**config.mk**
```make
export PLATFORM = ihp-sg13g2
export DESIGN_NAME = uart_rx_idle_flat
export DESIGN_NICKNAME = d
export VERILOG_FILES = /design/src/rtl/uart_rx_pkg.sv /design/src/rtl/taxi_axis_if.sv /design/src/rtl/uart_rx_sync.sv /design/src/rtl/uart_rx_idle.sv /design/src/flat_wrapper.sv
export SDC_FILE = /design/constraint.sdc
export NUM_CORES = 1
export LEC_CHECK = 0
export ABC_AREA = 1
export BUFFER_PORTS_ARGS = -buffer_cell sg13g2_buf_2
export CORE_UTILIZATION = 62
export CTS_BUF_LIST = sg13g2_buf_4 sg13g2_buf_8
export DETAILED_ROUTE_END_ITERATION = 10
export GPL_ROUTABILITY_DRIVEN = 1
export PLACE_DENSITY = 0.79
export SLEW_MARGIN = 25
export SYNTH_ARGS = -nofsm -noshare
export SYNTH_HDL_FRONTEND = slang
export SYNTH_SLANG_ARGS = --single-unit
```
**constraint.sdc**
```tcl
create_clock -name clk -period 2.61 [get_ports clk]
set_input_delay 0.522 -clock clk [delete_from_list [all_inputs] [get_ports clk]]
set_output_delay 0.522 -clock clk [all_outputs]
set_load 0.05 [all_outputs]
```
**src/rtl/uart_rx_pkg.sv**
```systemverilog
// Shared types and constants for the UART receiver.
// Holds the FSM state encoding and the prescale clamp.
package uart_rx_pkg;

  typedef enum logic [1:0] {
    IDLE,
    START,
    DATA,
    STOP
  } uart_rx_state_t;

  localparam int UART_MIN_PRESCALE = 4;
  localparam int UART_DATA_BITS    = 8;

  function automatic logic [15:0] clamp_prescale(
    input logic [15:0] v
  );
    if (v < 16'(UART_MIN_PRESCALE))
      return 16'(UART_MIN_PRESCALE);
    return v;
  endfunction

endpackage

```
**src/rtl/taxi_axis_if.sv**
```systemverilog
// AXI-Stream bundle with source and sink views.
// Valid/ready handshake, byte keep and last.
interface taxi_axis_if #(
  parameter int DATA_W = 8,
  parameter int KEEP_W = 1
) ();

  logic [DATA_W-1:0] tdata;
  logic [KEEP_W-1:0] tkeep;
  logic              tvalid;
  logic              tready;
  logic              tlast;

  modport src (
    output tdata, tkeep, tvalid, tlast,
    input  tready
  );

  modport snk (
    input  tdata, tkeep, tvalid, tlast,
    output tready
  );

endinterface

```
**src/rtl/uart_rx_sync.sv**
```systemverilog
// Two-flop synchroniser for an asynchronous input.
// Both flops reset to RST_VAL.
module uart_rx_sync #(
  parameter logic RST_VAL = 1'b1
) (
  input  logic clk,
  input  logic rst_n,
  input  logic d,
  output logic q
);

  logic meta;

  // metastability filter: d -> meta -> q
  always_ff @(posedge clk or negedge rst_n) begin
    if (!rst_n) begin
      meta <= RST_VAL;
      q    <= RST_VAL;
    end else begin
      meta <= d;
      q    <= meta;
    end
  end

endmodule

```
**src/rtl/uart_rx_idle.sv**
```systemverilog
// UART byte receiver with AXI-Stream output and
// end-of-burst idle pulse after a quiet line.
module uart_rx_idle
  import uart_rx_pkg::*;
#(
  parameter int IDLE_BITS = 10,
  parameter int CNT_W     = 24
) (
  input  logic        clk,
  input  logic        rst_n,
  input  logic        rxd,
  input  logic [15:0] prescale,
  taxi_axis_if.src    m_axis,
  output logic        idle,
  output logic        busy,
  output logic        frame_error,
  output logic        overrun_error
);

  uart_rx_state_t state, state_n;

  logic             rxd_s;
  logic [15:0]      cnt, cnt_n;
  logic [15:0]      p, p_n;
  logic [15:0]      pc;
  logic [2:0]       idx, idx_n;
  logic [7:0]       sh, sh_n;
  logic             brk, brk_n;
  logic             good, ferr, load;
  logic             tvalid;
  logic [7:0]       tdata;
  logic             armed;
  logic [CNT_W-1:0] timer;
  logic [CNT_W-1:0] thr;

  uart_rx_sync #(.RST_VAL(1'b1)) u_sync (
    .clk   (clk),
    .rst_n (rst_n),
    .d     (rxd),
    .q     (rxd_s)
  );

  assign pc   = clamp_prescale(prescale);
  assign thr  = CNT_W'(IDLE_BITS) * CNT_W'(p);
  assign busy = (state != IDLE);
  assign load = good && !(tvalid && !m_axis.tready);

  assign m_axis.tvalid = tvalid;
  assign m_axis.tdata  = tdata;
  assign m_axis.tkeep  = 1'b1;
  assign m_axis.tlast  = 1'b0;

  // frame FSM and bit-timing registers
  always_ff @(posedge clk or negedge rst_n) begin
    if (!rst_n) begin
      state <= IDLE;
      cnt   <= '0;
      p     <= 16'(UART_MIN_PRESCALE);
      idx   <= '0;
      sh    <= '0;
      brk   <= 1'b0;
    end else begin
      state <= state_n;
      cnt   <= cnt_n;
      p     <= p_n;
      idx   <= idx_n;
      sh    <= sh_n;
      brk   <= brk_n;
    end
  end

  // next state: sample on counter expiry, brk blocks
  // restart until the line recovers after a bad stop
  always_comb begin
    state_n = state;
    cnt_n   = cnt;
    p_n     = p;
    idx_n   = idx;
    sh_n    = sh;
    brk_n   = brk;
    good    = 1'b0;
    ferr    = 1'b0;
    unique case (state)
      IDLE: begin
        if (rxd_s) begin
          brk_n = 1'b0;
        end else if (!brk) begin
          state_n = START;
          p_n     = pc;
          cnt_n   = pc >> 1;
        end
      end
      START: begin
        if (cnt != '0) begin
          cnt_n = cnt - 16'd1;
        end else if (rxd_s) begin
          state_n = IDLE;
        end else begin
          state_n = DATA;
          cnt_n   = p - 16'd1;
          idx_n   = '0;
        end
      end
      DATA: begin
        if (cnt != '0) begin
          cnt_n = cnt - 16'd1;
        end else begin
          sh_n  = {rxd_s, sh[7:1]};
          cnt_n = p - 16'd1;
          idx_n = idx + 3'd1;
          if (idx == 3'(UART_DATA_BITS - 1))
            state_n = STOP;
        end
      end
      STOP: begin
        if (cnt != '0) begin
          cnt_n = cnt - 16'd1;
        end else begin
          state_n = IDLE;
          if (rxd_s) begin
            good = 1'b1;
          end else begin
            ferr  = 1'b1;
            brk_n = 1'b1;
          end
        end
      end
    endcase
  end

  // single holding register and error pulses
  always_ff @(posedge clk or negedge rst_n) begin
    if (!rst_n) begin
      tvalid        <= 1'b0;
      tdata         <= '0;
      frame_error   <= 1'b0;
      overrun_error <= 1'b0;
    end else begin
      frame_error   <= ferr;
      overrun_error <= good && !load;
      if (tvalid && m_axis.tready)
        tvalid <= 1'b0;
      if (load) begin
        tvalid <= 1'b1;
        tdata  <= sh;
      end
    end
  end

  // quiet-line timer; one idle pulse per armed burst
  always_ff @(posedge clk or negedge rst_n) begin
    if (!rst_n) begin
      timer <= '0;
      armed <= 1'b0;
      idle  <= 1'b0;
    end else begin
      idle <= 1'b0;
      if (state == IDLE && rxd_s) begin
        if (timer != '1)
          timer <= timer + 1'b1;
      end else begin
        timer <= '0;
      end
      if (load) begin
        armed <= 1'b1;
      end else if (armed && timer == thr) begin
        idle  <= 1'b1;
        armed <= 1'b0;
      end
    end
  end

endmodule

```
**src/flat_wrapper.sv**
```systemverilog
// flat-port wrapper written by rule: the top's interface ports become plain ports
module uart_rx_idle_flat import uart_rx_pkg::*;
#(
  parameter int IDLE_BITS = 10,
  parameter int CNT_W     = 24
)
  (clk, rst_n, rxd, prescale, idle, busy, frame_error, overrun_error, m_axis_tdata, m_axis_tkeep, m_axis_tvalid, m_axis_tlast, m_axis_tready);
  taxi_axis_if #(.DATA_W(8)) m_axis_i ();
  input  logic clk;
  input  logic rst_n;
  input  logic rxd;
  input  logic [15:0] prescale;
  output logic idle;
  output logic busy;
  output logic frame_error;
  output logic overrun_error;
  output wire logic [$bits(m_axis_i.tdata)-1:0] m_axis_tdata;
  output wire logic [$bits(m_axis_i.tkeep)-1:0] m_axis_tkeep;
  output wire logic [$bits(m_axis_i.tvalid)-1:0] m_axis_tvalid;
  output wire logic [$bits(m_axis_i.tlast)-1:0] m_axis_tlast;
  input wire logic [$bits(m_axis_i.tready)-1:0] m_axis_tready;
  assign m_axis_tdata = m_axis_i.tdata;
  assign m_axis_tkeep = m_axis_i.tkeep;
  assign m_axis_tvalid = m_axis_i.tvalid;
  assign m_axis_tlast = m_axis_i.tlast;
  assign m_axis_i.tready = m_axis_tready;
  uart_rx_idle #(.IDLE_BITS(IDLE_BITS), .CNT_W(CNT_W)) u_core (.clk(clk), .rst_n(rst_n), .rxd(rxd), .prescale(prescale), .m_axis(m_axis_i), .idle(idle), .busy(busy), .frame_error(frame_error), .overrun_error(overrun_error));
endmodule
```
==> run_results.csv, run 1 <==
group,metric,value,unit
floorplan,die_x,161,um
yosys,ys_warn_count,1,
placement,gp_congestion,0.478,
timing,hold_viol,0,
global_routing,grt_use_total,0.0911,
timing,min_period_over_period,0.930,
status,outcome,"complete, but fails checks",
detailed_routing,ant_nets,0,
global_routing,gr-total-overflow,0,
power_and_ir_drop,p_sw_frac,0.326,
floorplan,start_util,0.645,
power_and_ir_drop,ir_drop,16.7,mV
floorplan,die_area,25800,sq um
critical_path,cp_common_cell,"nor2_2",
power_and_ir_drop,seqPwrFrac,0.469,
cts,postCtsHoldBufs,0,
finish,drive_gt1_frac,0.0959,
timing,setup_viol,0,
detailed_routing,drt_wl_total,16.8,mm
status,failed_checks,"max-fanout violations",
cts,cts_max_path_buffers,2,
detailed_routing,dr_wl_metal3,7.08,mm
hold_path,hold_class,"flop to flop",
timing,drv_fanout,1,
global_routing,antenna_found_initial,0,
floorplan,num_tap_cells,0,
power_and_ir_drop,intPower,0.00332,W
cts,cts_tree,"built",
timing,fin_skew,7.91,ps
detailed_routing,drc,0,
floorplan,ios,35,
yosys,synth_area_leaders,"dfrbpq_1 43%, nand2_1 10%, xnor2_1 7.1%",
floorplan,core_area,15200,sq um
cts,clock_latency,340,ps
timing,fmax,0.412,GHz
cts,ctsResizeCount,0,
yosys,yosys_most_used_dff,"dfrbpq_1",
yosys,synth_nets,747,
power_and_ir_drop,switching_power,0.00161,W
critical_path,slowest_delay,240,ps
timing,setup_ws,182,ps
yosys,yosysSeqAreaShare,0.426,
timing,relSlewSlack,0.804,
timing,report.final.slew_viol_count,0,
critical_path,cp.required,2810,ps
power_and_ir_drop,p_comb_frac,0.364,
placement,dp_hpwl,13.2,mm
floorplan,chipHeight,161,um
job,cap_viol_max_count,0,
finish,nNetsFinal,814,
global_routing,grt_max_degree,17,
global_routing,grt_pass1_wl,28.3,mm
yosys,avgSynthCellArea,13.4,sq um
power_and_ir_drop,leakagePower,338,nW
power_and_ir_drop,power_frac_clock,0.167,
yosys,synth_cell_types,32,
critical_path,endpoint_kind,"flop",
critical_path,worstPathArrival,2630,ps
cts,numCtsBuffers,17,
placement,dpl_worst_slack,149,ps
detailed_routing,avgRoutedWirePerCell,21.0,um
yosys,synth_area,9780,sq um
timing,hold_ws,195,ps
yosys,syn_inst,727,
cts,clock_sinks,85,
detailed_routing,vias,4829,
critical_path,crit_chain,"nand3_1 > nor2_2 > nand3_1 > nor2_2 > nand3_1 > nor2_2 > and2_1 > nand3_1 > nor2_2 > nand2_2 > nor2_2 > nand3_1 > nor2_2 > nand2_2 > nor3_2 > inv_4 > buf_1 > o21ai_1",
critical_path,worstSetupPathType,"flop to flop",
detailed_routing,metal4WireLength,569,um
cts,htree_levels,4,
yosys,yosys_register_bits,85,
detailed_routing,viasPerCell,6.01,
cts,cts-root-buf,"buf_4",
placement,port_buffers,32,
critical_path,start_kind,"flop",
critical_path,slowest_stage,"dfrbpq_1",
yosys,yosys.area.top_type_share,0.426,
floorplan,num_rows,32,
global_routing,grt_pass1_vias,4871,
power_and_ir_drop,power.density,463,nW/um^2
yosys,yosys.area.top_type,"dfrbpq_1",
finish,synthToLayoutAreaGrowth,8.74,%
detailed_routing,drtIter0Drc,293,
detailed_routing,dr.pass1.iters,4,
cts,cts_setup_buffers,0,
critical_path,path_max_fanout,6,
timing,period_needed,2430,ps
detailed_routing,wl_metal2,9.17,mm
finish,diodes,0,
timing,worst_slew_pin_slew,493,ps
cts,clk_pin_slew_worst_paths,40,ps
[registers in the layout, indices dropped and copies added, names as in the netlist]
name                  count
u_core.u_sync.meta        1
u_core.p                 16
u_core.sh                 8
u_core.m_axis.tvalid      1
u_core.idle               1
u_core.frame_error        1
u_core.timer             24
u_core.overrun_error      1
u_core.cnt               16
u_core.brk                1
u_core.idx                3
u_core.m_axis.tdata       8
u_core.armed              1
u_core.state              2
u_core.u_sync.q           1
[worst max-delay path: cells and delay by family (launching register included)]
kind	cells	cell delay (ps)
buffers and inverters	2	180
flip-flops	1	240
AO/OA/AOI/OAI	1	60
AND/OR/NAND/NOR	15	1840
[path summary, 6_finish.rpt]
check | startpoint | to | slack (ps) | cells past startpoint
worst max-delay path | u_core.timer[0] | u_core.timer[10] | 180 | 18
worst min-delay path | u_core.u_sync.meta | u_core.u_sync.q | 200 | 0
min in group asynchronous | rst_n | u_core.timer[19] | 430 | 1
worst min register to register | u_core.u_sync.meta | u_core.u_sync.q | 200 | 0
max in group asynchronous | rst_n | u_core.cnt[11] | 1480 | 4
worst max register to register | u_core.timer[0] | u_core.timer[10] | 180 | 18
[layout by cell type (no fill, tap or decap), drive strengths merged]
cell type / synthesis / routed
and2: 6 / 6
mux2: 3 / 3
or2: 1 / 1
nand3: 48 / 48
nor3: 23 / 23
nor4: 4 / 4
a221oi: 12 / 12
nand3b: 2 / 2
a22oi: 14 / 14
tiehi: 1 / 1
nor2b: 10 / 10
o21ai: 62 / 62
nand2: 137 / 137
nor2: 77 / 77
nand4: 6 / 6
buf: 30 / 95
and3: 1 / 1
xor2: 8 / 8
inv: 99 / 110
a21oi: 34 / 34
tielo: 1 / 1
xnor2: 48 / 48
dfrbpq: 85 / 85
a21o: 5 / 5
nand2b: 10 / 10
[logic make-up (layout without fill, tap and decap cells)]
group / count (synthesis) / after routing / synth area share
simple gates: 325 / 325 / 0.276
buf+inv: 129 / 205 / 0.0793
compound gates: 127 / 127 / 0.129
flops: 85 / 85 / 0.426
xor+xnor: 56 / 56 / 0.0832
mux: 3 / 3 / 0.00557
other cells: 2 / 2 / 0.00148
[through the flow]
stage / instances / total power [W] / util / TNS (ps) / cell area [sq um]
5_1_grt: 803 / 0.00525 / 0.702 / -68.3 / 10600
4_1_cts: 793 / 0.00493 / 0.697 / 0 / 10600
3_3_place_gp: 765 / 0.00403 / 0.667 / 0 / 10100
2_1_floorplan: 727 / 0.00375 / - / 0 / 9780
3_5_place_dp: 765 / 0.00409 / 0.667 / 0 / 10100
6_report: 803 / 0.00492 / 0.702 / 0 / 10600
[final cells by class]
cell class                      count  area (sq um)
Tie cell                            2          14.5
Fill cell                         729          4520
Clock inverter                     11          59.9
Clock buffer                       17           392
Inverter                           99           546
Multi-Input combinational cell    511          4820
Sequential cell                    85          4160
Timing Repair Buffer               78           631
[Yosys cell counts (12+ instances only)]
cell type  instances
xnor2_1           48
nor3_1            16
buf_1             27
dfrbpq_1          85
a21oi_1           34
a221oi_1          12
nand3_1           48
inv_1             97
nand2_1          135
nor2_2            13
nor2_1            64
a22oi_1           14
o21ai_1           62
[layer usage]
layer,track usage,vias up,share of wire
Metal1,-,2562,-
Metal2,0.239,2145,0.55
Metal3,0.137,122,0.42
Metal4,0,0,0.034
Metal5,0,-,0
[power by group through the flow]
stage | Combinational [W] | Sequential (W) | Clock (W)
final | 0.00179 | 0.00231 | 0.000820
after global routing | 0.00202 | 0.00234 | 0.000897
after CTS | 0.00178 | 0.00231 | 0.000839
after detailed placement | 0.00177 | 0.00233 | 0
after global placement | 0.00171 | 0.00232 | 0
after floorplan | 0.00155 | 0.00220 | 0
Note: power is estimated with default switching activity, not from simulation.
==> run 2, diff against run 1 <==
- CORE_ASPECT_RATIO: default -> 0.8
- PLACE_DENSITY: 0.79 -> 0.83
==> run_results.csv, run 2 (synthesized netlist as in run 1, its figures left out) <==
group,metric,value,unit
detailed_routing,avgRoutedWirePerCell,21.8,um
timing,setup_ws,203,ps
floorplan,num_rows,29,
detailed_routing,viasPerCell,6.20,
cts,htree_levels,4,
finish,diodes,0,
detailed_routing,ant_nets,0,
cts,clock_latency,230,ps
cts,cts_tree,"built",
power_and_ir_drop,power.density,469,nW/um^2
global_routing,grt_pass1_wl,28.5,mm
floorplan,num_tap_cells,0,
critical_path,endpoint_kind,"flop",
finish,regMostFlops,"u_core.timer",
cts,clock_sinks,85,
critical_path,cp.required,2680,ps
floorplan,die_area,25800,sq um
detailed_routing,drtIter0Drc,346,
critical_path,start_kind,"flop",
placement,gp_congestion,0.472,
placement,dpl_worst_slack,163,ps
detailed_routing,vias,4955,
floorplan,start_util,0.638,
finish,reg.largest.list,"u_core.timer x24, u_core.cnt x16, u_core.p x16",
floorplan,core_area,15300,sq um
timing,drv_fanout,1,
finish,final_util,0.694,
power_and_ir_drop,power,0.00498,W
status,outcome,"complete, but fails checks",
timing,fmax,0.415,GHz
cts,numCtsBuffers,17,
detailed_routing,dr.pass1.iters,4,
job,cap_viol_max_count,0,
global_routing,grt_use_total,0.0928,
timing,hold_viol,0,
timing,fin_skew,6.36,ps
floorplan,ios,35,
cts,ctsResizeCount,0,
critical_path,r2r_start,"u_core.timer[1]",
cts,clk_pin_slew_worst_paths,30,ps
critical_path,worstPathArrival,2480,ps
finish,largest_reg_flops,24,
timing,period_needed,2410,ps
finish,nNetsFinal,810,
finish,drive_gt1_frac,0.0964,
finish,final_common_cell,"nand2_1",
critical_path,critPathCapture,"u_core.timer[16]",
global_routing,grt_pass1_vias,4813,
critical_path,startpoint,"u_core.timer[1]",
global_routing,antenna_found_initial,0,
critical_path,r2r-end,"u_core.timer[16]",
floorplan,die_x,175,um
status,failed_checks,"max-fanout violations",
finish,synthToLayoutAreaGrowth,8.65,%
finish,num-fill-cells,748,
critical_path,r2r_slack,200,ps
power_and_ir_drop,ir_drop,5.18,mV
detailed_routing,drt_wl_total,17.4,mm
critical_path,worstSetupPathType,"flop to flop",
critical_path,r2r_cells,12,
finish,mostFrequentLayoutCells,"135 x nand2_1, 108 x inv_1, 85 x dfrbpq_1",
global_routing,grt_max_degree,17,
timing,min_period_over_period,0.922,
hold_path,hold_class,"flop to flop",
cts,postCtsHoldBufs,0,
cts,cts_max_path_buffers,2,
critical_path,path_max_fanout,6,
detailed_routing,drc,0,
floorplan,chipHeight,147,um
timing,relSlewSlack,0.879,
timing,worst_slew_pin_slew,304,ps
placement,dp_hpwl,13.5,mm
cts,cts-root-buf,"buf_8",
timing,setup_viol,0,
timing,report.final.slew_viol_count,0,
power_and_ir_drop,leakagePower,349,nW
placement,port_buffers,32,
global_routing,gr-total-overflow,0,
-- run 2: power by group --
| part | internal [W] | switching, W | total (W) |
|---|---|---|---|
| registers | 0.00211 | 0.000206 | 0.00232 |
| logic | 0.000738 | 0.00108 | 0.00182 |
| clock network | 0.000487 | 0.000355 | 0.000842 |
-- run 2: worst min-delay path by stage --
stage / start / endpoint / cells past startpoint
final: u_core.u_sync.meta / u_core.u_sync.q / 0
after global placement: u_core.u_sync.meta / u_core.u_sync.q / 0
after CTS: u_core.u_sync.meta / u_core.u_sync.q / 0
after floorplan: u_core.u_sync.meta / u_core.u_sync.q / 0
after global routing: u_core.u_sync.meta / u_core.u_sync.q / 0
after detailed placement: u_core.u_sync.meta / u_core.u_sync.q / 0
-- run 2: routing by layer --
layer   GRT usage  wire, um
Metal3      0.145      7610
Metal5          0         3
Metal4   0.000532       751
Metal2      0.236      9040
-- run 2: critical path, stage by stage (launching register included) --
cell      delay, ps
dfrbpq_1        220
nand3_1         130
nor2_2          110
nand3_1         160
nor2_2          120
nand2_1         110
nor4_1          190
nand3_1         150
nor3_1          170
nand3_1         180
nor2_1          160
nand3_1         310
a221oi_1        230
-- run 2: stage by stage --
stage / instance area [sq um] / hold WS, ps / std cells / setup TNS (ps)
after global placement: 10100 / 185 / 765 / 0
after floorplan: 9780 / 184 / 727 / 0
after global routing: 10600 / 196 / 799 / -118
final: 10600 / 194 / 799 / 0
after detailed placement: 10100 / 186 / 765 / 0
after CTS: 10600 / 195 / 793 / 0
-- run 2: area by class of cell --
| cell class | count | area [sq um] | share of cell area |
|---|---|---|---|
| multi-input cells | 511 | 4820 | 0.454 |
| flip-flops and latches | 85 | 4160 | 0.392 |
| repair buffers | 74 | 613 | 0.0577 |
| inverters | 99 | 546 | 0.0514 |
| clock buffers | 17 | 401 | 0.0378 |
| clock inverters | 11 | 59.9 | 0.00564 |
| tie cells | 2 | 14.5 | 0.00137 |
-- run 2: what timing repair did --
item / CTS / global route
endpoints found under the hold margin: 0 / 0
setup buffers: 0 / 6
setup endpoints to repair: 0 / 28
==> run 3, diff against run 2 <==
- BUFFER_PORTS_ARGS: -buffer_cell sg13g2_buf_2 -> default
- CORE_UTILIZATION: 62 -> 65
- DONT_BUFFER_PORTS: default -> 1
- PLACE_DENSITY: 0.83 -> 0.84
==> run_results.csv, run 3 (synthesized netlist as in run 1, its figures left out) <==
group,metric,value,unit
critical_path,worstPathArrival,2650,ps
critical_path,endpoint_kind,"flop",
cts,clk_pin_slew_worst_paths,40,ps
floorplan,num_rows,28,
floorplan,num_tap_cells,0,
finish,synthToLayoutAreaGrowth,5.18,%
timing,hold_viol,0,
detailed_routing,vias,4817,
detailed_routing,viasPerCell,6.33,
job,cap_viol_max_count,0,
cts,clock_latency,340,ps
finish,final_util,0.710,
global_routing,grt_use_total,0.0935,
global_routing,grt_max_degree,86,
placement,dp_hpwl,12.8,mm
power_and_ir_drop,leakagePower,316,nW
timing,period_needed,2440,ps
placement,dp.cells,723,
critical_path,r2r-end,"u_core.timer[0]",
detailed_routing,ant_nets,0,
finish,diodes,0,
timing,worst_slew_pin_slew,574,ps
timing,min_period_over_period,0.937,
floorplan,start_util,0.675,
global_routing,gr-total-overflow,0,
status,failed_checks,"max-fanout violations",
critical_path,r2r_slack,170,ps
floorplan,chipHeight,145,um
timing,fin_skew,3.49,ps
finish,reg.largest.list,"u_core.timer x24, u_core.cnt x16, u_core.p x16",
cts,cts-root-buf,"buf_4",
placement,port_buffers,0,
placement,dpl_worst_slack,194,ps
timing,fmax,0.409,GHz
hold_path,whs_path_depth,0,
placement,gp_congestion,0.473,
finish,regMostFlops,"u_core.timer",
critical_path,r2r_start,"u_core.timer[0]",
critical_path,start_kind,"flop",
power_and_ir_drop,power.density,480,nW/um^2
finish,nNetsFinal,772,
global_routing,grt_pass1_wl,27.6,mm
cts,numCtsBuffers,17,
critical_path,path_max_fanout,6,
status,outcome,"complete, but fails checks",
timing,setup_viol,0,
cts,cts_max_path_buffers,2,
finish,stdcell_count,761,
critical_path,cp.required,2820,ps
finish,largest_reg_flops,24,
floorplan,core_area,14500,sq um
detailed_routing,drtIter0Drc,385,
critical_path,r2r_cells,18,
detailed_routing,drc,0,
hold_path,hold_end,"u_core.u_sync.q",
global_routing,antenna_found_initial,0,
timing,setup_ws,165,ps
finish,final_common_cell,"nand2_1",
critical_path,worstSetupPathType,"flop to flop",
global_routing,grt_pass1_vias,4664,
detailed_routing,dr.pass1.iters,4,
cts,clock_sinks,85,
detailed_routing,drt_wl_total,17.1,mm
floorplan,die_area,24900,sq um
finish,num-fill-cells,675,
hold_path,hp-start,"u_core.u_sync.meta",
floorplan,die_x,172,um
timing,report.final.slew_viol_count,0,
detailed_routing,avgRoutedWirePerCell,22.5,um
finish,drive_gt1_frac,0.0618,
floorplan,ios,35,
finish,mostFrequentLayoutCells,"135 x nand2_1, 108 x inv_1, 85 x dfrbpq_1",
timing,relSlewSlack,0.771,
cts,cts_tree,"built",
cts,htree_levels,4,
hold_path,hold_class,"flop to flop",
power_and_ir_drop,ir_drop,7.72,mV
timing,drv_fanout,1,
[run 3: power by group]
part	internal (W)	total (W)	switching, W
Clock	0.000476	0.000830	0.000355
Combinational	0.000724	0.00179	0.00106
Sequential	0.00211	0.00231	0.000204
Total	0.00331	0.00493	0.00162
[run 3: final cells by class]
| cell class | instances | area, sq um | area share |
|---|---|---|---|
| clock buffers | 17 | 392 | 0.0381 |
| clock inverters | 11 | 59.9 | 0.00582 |
| flip-flops and latches | 85 | 4160 | 0.405 |
| multi-input cells | 511 | 4820 | 0.469 |
| repair buffers | 36 | 281 | 0.0274 |
| tie cells | 2 | 14.5 | 0.00141 |
| inverters | 99 | 546 | 0.0531 |
[run 3: per-stage QoR]
stage | instance area (sq um) | TNS (ps) | hold slack, ps | power (W)
4_1_cts | 10200 | 0 | 200 | 0.00491
3_3_place_gp | 9740 | 0 | 186 | 0.00398
2_1_floorplan | 9780 | 0 | 184 | 0.00375
5_1_grt | 10300 | -200 | 194 | 0.00524
3_5_place_dp | 9740 | 0 | 191 | 0.00408
6_report | 10300 | 0 | 199 | 0.00493
[run 3: timing repair]
item / CTS / global route
setup buffers: 0 / 10
hold buffers: 0 / 0
resized for setup: 0 / 1
setup endpoints to repair: 0 / 30
[run 3: worst max path at each step]
stage                                   endpoint  slack (ps)  depth (start not counted)       startpoint
after floorplan                  u_core.timer[8]         580                         19  u_core.timer[0]
after global placement    u_core.m_axis.tdata[0]         340                         12    u_core.cnt[0]
after detailed placement  u_core.m_axis.tdata[0]         190                         12    u_core.cnt[1]
after CTS                 u_core.m_axis.tdata[0]         180                         12    u_core.cnt[0]
after global routing             u_core.timer[0]         -50                         18  u_core.timer[1]
final                            u_core.timer[0]         170                         18  u_core.timer[0]
[run 3: worst max-delay path: stages, from the launching register on]
cell and delay [ps]:
dfrbpq_1 230, nand3_1 170, nor2_2 120, nand3_1 160, nor2_2 130, nand3_1 150, nor2_2 100, and2_2 140
nand3_1 130, nor2_2 100, nand2_2 70, nor2_2 90, nand3_1 170, nor2_2 100, nand2_2 110, nor3_2 120
inv_4 60, buf_1 120, o21ai_1 50
[run 3: metal layers]
layer   vias up  share of wire  global-route usage  wire [um]
Metal5        -        0.00018                   0          3
Metal4        2          0.042                   0        712
Metal3      156           0.44               0.148       7440
Metal2     2182           0.52               0.233       8950
Metal1     2477              -                   -          -
